$ cat src/rtl/mem_arbiter.sv
// mem_arbiter: arbitrates MSHR and icache requests onto one memory port and routes load returns by tag.
//   clock, reset (async, active-low)
//   dc_command/dc_addr/dc_data        : MSHR request
//   ic_command/ic_addr                : icache request (loads only)
//   mem2proc_response/_data/_tag      : memory accept tag and load return
//   proc2mem_command/_addr/_data      : granted request to memory
//   dc_response/ic_response           : accept tag for the granted requester
//   dc_mem_tag/_data, ic_mem_tag/_data: load return routed to its owner
//   outstanding                       : loads in flight (saturates at 15)
module mem_arbiter #(
    parameter int STARVE_LIMIT = 4,
    parameter int NUM_TAGS     = 16
) (
    input  logic        clock,
    input  logic        reset,
    input  logic [1:0]  dc_command,
    input  logic [63:0] dc_addr,
    input  logic [63:0] dc_data,
    input  logic [1:0]  ic_command,
    input  logic [63:0] ic_addr,
    input  logic [3:0]  mem2proc_response,
    input  logic [63:0] mem2proc_data,
    input  logic [3:0]  mem2proc_tag,
    output logic [1:0]  proc2mem_command,
    output logic [63:0] proc2mem_addr,
    output logic [63:0] proc2mem_data,
    output logic [3:0]  dc_response,
    output logic [3:0]  ic_response,
    output logic [3:0]  dc_mem_tag,
    output logic [63:0] dc_mem_data,
    output logic [3:0]  ic_mem_tag,
    output logic [63:0] ic_mem_data,
    output logic [4:0]  outstanding
);
    localparam logic [1:0] BUS_NONE = 2'd0, BUS_LOAD = 2'd1;
    localparam logic [2:0] LIMIT = 3'(STARVE_LIMIT);
    logic [NUM_TAGS-1:0] tag_valid, tag_owner;
    logic [2:0] starve_cnt;
    logic ic_load, ic_grant, dc_grant, accepted, alloc, ret_hit, ret_ic;
    always_comb begin
        ic_load          = ic_command == BUS_LOAD;
        ic_grant         = ic_load && (starve_cnt == LIMIT || dc_command == BUS_NONE);
        dc_grant         = !ic_grant && dc_command != BUS_NONE;
        proc2mem_command = dc_grant ? dc_command : ic_grant ? BUS_LOAD : BUS_NONE;
        proc2mem_addr    = dc_grant ? dc_addr : ic_grant ? ic_addr : '0;
        proc2mem_data    = dc_grant ? dc_data : '0;
        dc_response      = dc_grant ? mem2proc_response : '0;
        ic_response      = ic_grant ? mem2proc_response : '0;
        accepted         = (dc_grant || ic_grant) && mem2proc_response != '0;
        alloc            = accepted && proc2mem_command == BUS_LOAD;
        // routing uses the table as it stands before this edge, so a same-tag allocation cannot steal the return
        ret_hit          = mem2proc_tag != '0 && tag_valid[mem2proc_tag];
        ret_ic           = ret_hit && tag_owner[mem2proc_tag];
        dc_mem_tag       = ret_hit && !ret_ic ? mem2proc_tag : '0;
        dc_mem_data      = ret_hit && !ret_ic ? mem2proc_data : '0;
        ic_mem_tag       = ret_ic ? mem2proc_tag : '0;
        ic_mem_data      = ret_ic ? mem2proc_data : '0;
    end
    always_ff @(posedge clock or negedge reset) begin
        if (!reset) begin
            tag_valid   <= '0;
            tag_owner   <= '0;
            starve_cnt  <= '0;
            outstanding <= '0;
        end else begin
            if (ret_hit) tag_valid[mem2proc_tag] <= 1'b0;
            // allocation is written last so it wins over a same-tag return
            if (alloc) begin
                tag_valid[mem2proc_response] <= 1'b1;
                tag_owner[mem2proc_response] <= ic_grant;
            end
            if (alloc && !ret_hit && outstanding != 5'd15) outstanding <= outstanding + 5'd1;
            else if (!alloc && ret_hit && outstanding != 5'd0) outstanding <= outstanding - 5'd1;
            if (!ic_load || (ic_grant && accepted)) starve_cnt <= '0;
            else if (starve_cnt != LIMIT) starve_cnt <= starve_cnt + 3'd1;
        end
    end
endmodule

$ cat config.mk
export PLATFORM = ihp-sg13g2
export DESIGN_NAME = mem_arbiter
export DESIGN_NICKNAME = d
export VERILOG_FILES = /design/src/rtl/mem_arbiter.sv
export SDC_FILE = /design/constraint.sdc
export NUM_CORES = 1
export LEC_CHECK = 0
export ABC_CLOCK_PERIOD_IN_PS = 1800
export BUFFER_PORTS_ARGS = -buffer_cell sg13g2_buf_2
export CORE_AREA = 20 20 167 170
export DETAILED_ROUTE_END_ITERATION = 8
export DIE_AREA = 0 0 187 190
export PLACE_DENSITY_LB_ADDON = 0.3
export SLEW_MARGIN = 20
export SYNTH_ARGS = -nofsm -noshare
export SYNTH_HDL_FRONTEND = slang
export SYNTH_SLANG_ARGS = --single-unit
$ cat constraint.sdc
create_clock -name clock -period 1.8 [get_ports clock]
set_input_delay 0.18 -clock clock [delete_from_list [all_inputs] [get_ports clock]]
set_output_delay 0.18 -clock clock [all_outputs]
set_load 0.01 [all_outputs]
### Word level (Yosys, flattened, before mapping)

Index checks and enable logic that the tools add are counted.

* input port bits: 270
* output and inout bits: 279
* memories: 0
* memory bits (read-only): 0
* register bits: 40
* latch bits: 0
* memory bits (writable): 0
* word-level logic and storage cells: 74

* add/subtract/negate cells: 3
* eq/ne operators: 5
* reductions and logical operators: 29
* $mul: 0
* muxes and demuxes: 26
* order comparisons: 4
* divide/modulo/power cells: 0
* bitwise logic cells: 3
* shift-type cells: 0

Operators by type and width (number)
* $mux W64: 5
* $mux W16: 2
* $and A16 B16 Y16: 1
* $bwmux W16: 1
* $mux W4: 4
* $not A16 Y16: 1
* $or A16 B16 Y16: 1
* $logic_and A1 B1 Y1: 14
* $lt A4 B5 Y1 const B: 2
* $mux W5: 2
* $bmux W1 S4: 2
* $demux W1 S4: 2
* $ge A4 B1 Y1 const B: 2
* $reduce_bool A4 Y1: 2
* $mux W3: 2
* $reduce_bool A2 Y1: 3
* $add A5 B1 Y5 const B: 1
* $logic_not A1 Y1: 5
* $mux W1: 5
* $ne A5 B4 Y1 const B: 1
* $reduce_bool A5 Y1: 1
* $sub A5 B1 Y5 const B: 1
* $eq A2 B1 Y1 const B: 2
* $add A3 B1 Y3 const B: 1
* other kinds (5): 7

### Logic depth before layout (Yosys ltp)

* depth in word-level cells: 13
* depth in mapped cells: 12
* mapped depth without buffers: 6

### Least setup slack after synthesis

OpenSTA, ideal clock, no wires.

* kind: input -> output
* start point: in mem2proc_tag[1]
* end point: out ic_mem_data[43]
* path buffers: 5
* arrival time: 1.238 ns
* setup slack: 0.382 ns
* stages on the path: 11
* required time: 1.620 ns
* cell sequence: buf_8 -> mux4_1 -> mux2_1 -> and2_1 -> or2_1 -> buf_4 -> and2_1 -> buf_8 -> buf_16 -> buf_8 -> and2_1

* word-level cells in the longest chain between the ends: 5
* elaborated cells on any way between the ends: 8
* those cells by class: 5 x mux; 3 x reduce/logical

RTL lines
* from (decl): line 23 `input logic [3:0] mem2proc_tag,`
* $bmux W1 S4: line 52 `ret_hit = mem2proc_tag != '0 && tag_valid[mem2proc_tag];`
* $mux W1 (implied by the code): line 52
* $logic_and A1 B1 Y1: line 52
* $logic_and A1 B1 Y1 *: line 53 `ret_ic = ret_hit && tag_owner[mem2proc_tag];`
* $mux W64 *: line 57 `ic_mem_data = ret_ic ? mem2proc_data : '0;`
* to (decl): line 32 `output logic [63:0] ic_mem_data,`

Mark *: on every way between the ends. The rest lies on a longest branch, timed or not. The select of a mux whose other input is x is not followed.

### Worst setup path after layout

* start point: in mem2proc_tag[0]
* end point: out dc_mem_data[21]

* word-level cells in the longest chain between the ends: 7
* elaborated cells on any way between the ends: 10
* those cells by class: 5 x mux; 5 x reduce/logical

RTL lines
* $bmux W1 S4: line 52
* $mux W1 (implied by the code): line 52
* $logic_and A1 B1 Y1: line 52
* $logic_and A1 B1 Y1: line 53
* $logic_not A1 Y1: line 55 `dc_mem_data = ret_hit && !ret_ic ? mem2proc_data : '0;`
* $logic_and A1 B1 Y1 *: line 55
* $mux W64 *: line 55
* to (decl): line 30 `output logic [63:0] dc_mem_data,`

Marked as above.

==> metrics.txt <==
initial antenna violation count=0; core box area=0.0210 mm²; DP Wirelength=36900 µm; Max VDD drop=5680 µV; setup repair after global routing missed its margin=false; Fmax=600 MHz; largest net degree at the start of global routing=9; Routed WL per cell=34.3 µm; Crit path largest cell delay=240 ps; H-tree levels=3; Area Growth Syn to Fin=68.7%; CP cell instances=buf_2 > buf_1 > mux4_1 > mux4_1 > nor2_2 > buf_1 > buf_1 > and2_1 > buf_2; crit start category=primary input; crit share post-route=92.6%; critical path data arrival time=1490 ps; Worst Setup Slack, final=133 ps; Slowest-stage cell, CP=mux4_1; Synth Area per Inst=12.5 µm²; CP dominant cell by count=buf_1; Worst slew margin=89.6%; power per cell area=264 mW/mm²; post-CTS setup buffers=0; commonest cells in the netlist=and2_1 (212), inv_1 (72), a22oi_1 (65), dfrbpq_1 (38), o21ai_1 (31); max-fanout violation count=0; Total GRT Usage=14.2%; # rows=38; Diodes inserted=0; critical path type=in -> out; final instance area=0.0125 mm²; Max clock buf depth=2; final setup vio count=0; Reg2Reg Depth=8; Max-cap violations=0; Syn Inst Count=592; Critical R2R Launch=starve_cnt[2]; Tmin final=1670 ps; Worst Path Max Fanout=8; Yosys top cell by area=and2_1; Layout Nets=1445; Netlist cell types=31; r2r endpoint=outstanding[2]; first-pass GRT wire length=52800 µm; Die H=190 µm; setup TNS=0 ps; root buffer cell=buf_8; fillers=1222; required time worst endpoint=1620 ps; die area=0.0355 mm²; Num CTS Buffers=9; vias per cell=5.23; placed cell area=0.0123 mm²; clk sinks=38; Reg2Reg Setup Slack=340 ps; Yosys reg bits=38; share of layout cells above drive strength 1=49.5%; Clock Skews=2.85 ps; synthesized cell area=0.00742 mm²; GPL Wtd Cong=0.811; routed length on Metal3=21300 µm; Pins Over Slew Limit=0; most numerous cell in the Yosys netlist=and2_1; Least-Margin Pin Slew=262 ps; type of the most critical hold path=in -> async; dominant cells by area after synthesis=and2_1 (26%), dfrbpq_1 (25%), a22oi_1 (9.5%), inv_1 (5.3%), mux2_1 (4.7%); Crit. End Element=output pin; total gr overflow=0; Die Wd=187 µm; syn_nets=862; Tapcells=0; share of the synthesized area in the top cell type=25.9%; initial drt markers=411; placed cells=1164; Post-route DRC=0; post-route ant nets=0; final wirelength=40300 µm; TritonCTS clock tree=built; Final Hold Fails=0; status=finished, final reports clean; Initial Util=35.3%; via count=6143; DR WL Metal4=2180 µm; vias in the first global route=5971; worst skew pair latency=170 ps; Port Buffer Count=548; Synth Flop Type=dfrbpq_1; Leakage=624 nW; Top Ports=549; drt pass-1 iters=7; Clk pin slew, worst setup/hold paths=30 ps; Final Non-Filler Cells=1175; Synth Warn #=1; pre-CTS setup slack=73.0 ps; Metal2 Routed Length=16900 µm; post-synthesis sequential area ratio=25.1%
[area by class of cell]
class	instances	area [µm²]	area share [%]
repair buffers	629	5640	45.1
multi-input cells	425	4390	35.1
flip-flops and latches	38	1860	14.9
inverters	72	392	3.13
clock buffers	9	212	1.70
clock inverters	2	10.9	0.0870
[per-layer routing]
| layer | share of wire, % | GRT usage (%) |
|---|---|---|
| Metal5 | 0 | 0 |
| Metal4 | 5.4 | 1.04 |
| Metal3 | 53 | 25.5 |
| Metal2 | 42 | 30.5 |
[placed cells by master, fill, tap and decap left out, drive strengths merged]
cell type    n
mux2        19
nor3         6
and3         1
or3          2
and2       212
xor2         1
a22oi       65
inv         74
nand3        6
nor2        26
nor2b        3
nand2       11
a221oi       4
nand3b       2
mux4         8
o21ai       31
buf        638
nor4         1
a21o         1
a21oi        3
nand2b       8
or2         12
dfrbpq      38
xnor2        1
nand4        2
[flip-flops by register name, indices dropped and copies added (netlist names)]
| name | cells |
|---|---|
| outstanding | 5 |
| tag_owner | 15 |
| tag_valid | 15 |
| starve_cnt | 3 |
[kinds of logic (layout without fill, tap and decap cells)]
| family | count (synthesis) | after routing | share of synthesized area [%] |
|---|---|---|---|
| xor gates and xnor gates | 2 | 2 | 0.392 |
| muxes | 27 | 27 | 8.76 |
| AOI/OAI and AO/OA | 104 | 104 | 14.6 |
| DFF | 38 | 38 | 25.1 |
| and+or+nand+nor | 292 | 292 | 35.4 |
| buffers and inverters | 129 | 712 | 15.7 |
[critical path, delay by kind of cell]
kind          cells  cell delay (ps)
buf+inv           5              630
mux               2              470
simple gates      2              200
[worst max-delay path by stage]
stage               slack, ps  depth (start not counted)           endpoint            start
floorplan                 380                         11    ic_mem_data[43]  mem2proc_tag[1]
global placement          130                         11    ic_mem_data[34]  mem2proc_tag[1]
detailed placement         70                         10    dc_mem_data[39]  mem2proc_tag[0]
CTS                        20                          9  proc2mem_addr[55]    starve_cnt[2]
global route               10                          9    ic_mem_data[57]     tag_valid[8]
finish                    130                          9    dc_mem_data[21]  mem2proc_tag[0]
[per-stage QoR]
step	power [W]	hold slack (ps)	utilization, %
after detailed placement	0.00273	288	58.4
after CTS	0.00332	226	59.4
after floorplan	0.00205	270	-
final	0.00331	232	59.5
after global routing	0.00349	223	59.5
after global placement	0.00271	286	58.3
[power by group]
part,internal (W),switching (W)
Combinational,0.000678,0.000664
Sequential,0.00131,0.0000686
Clock,0.000369,0.000214
Total,0.00236,0.000946
[timing repair]
item | 4_1_cts | 5_1_grt
endpoints found under the setup margin | 31 | 37
hold buffers | 0 | 0
endpoints found under the hold margin | 0 | 0
gates resized for setup | 2 | 6
(Power assumes the default switching activity.)
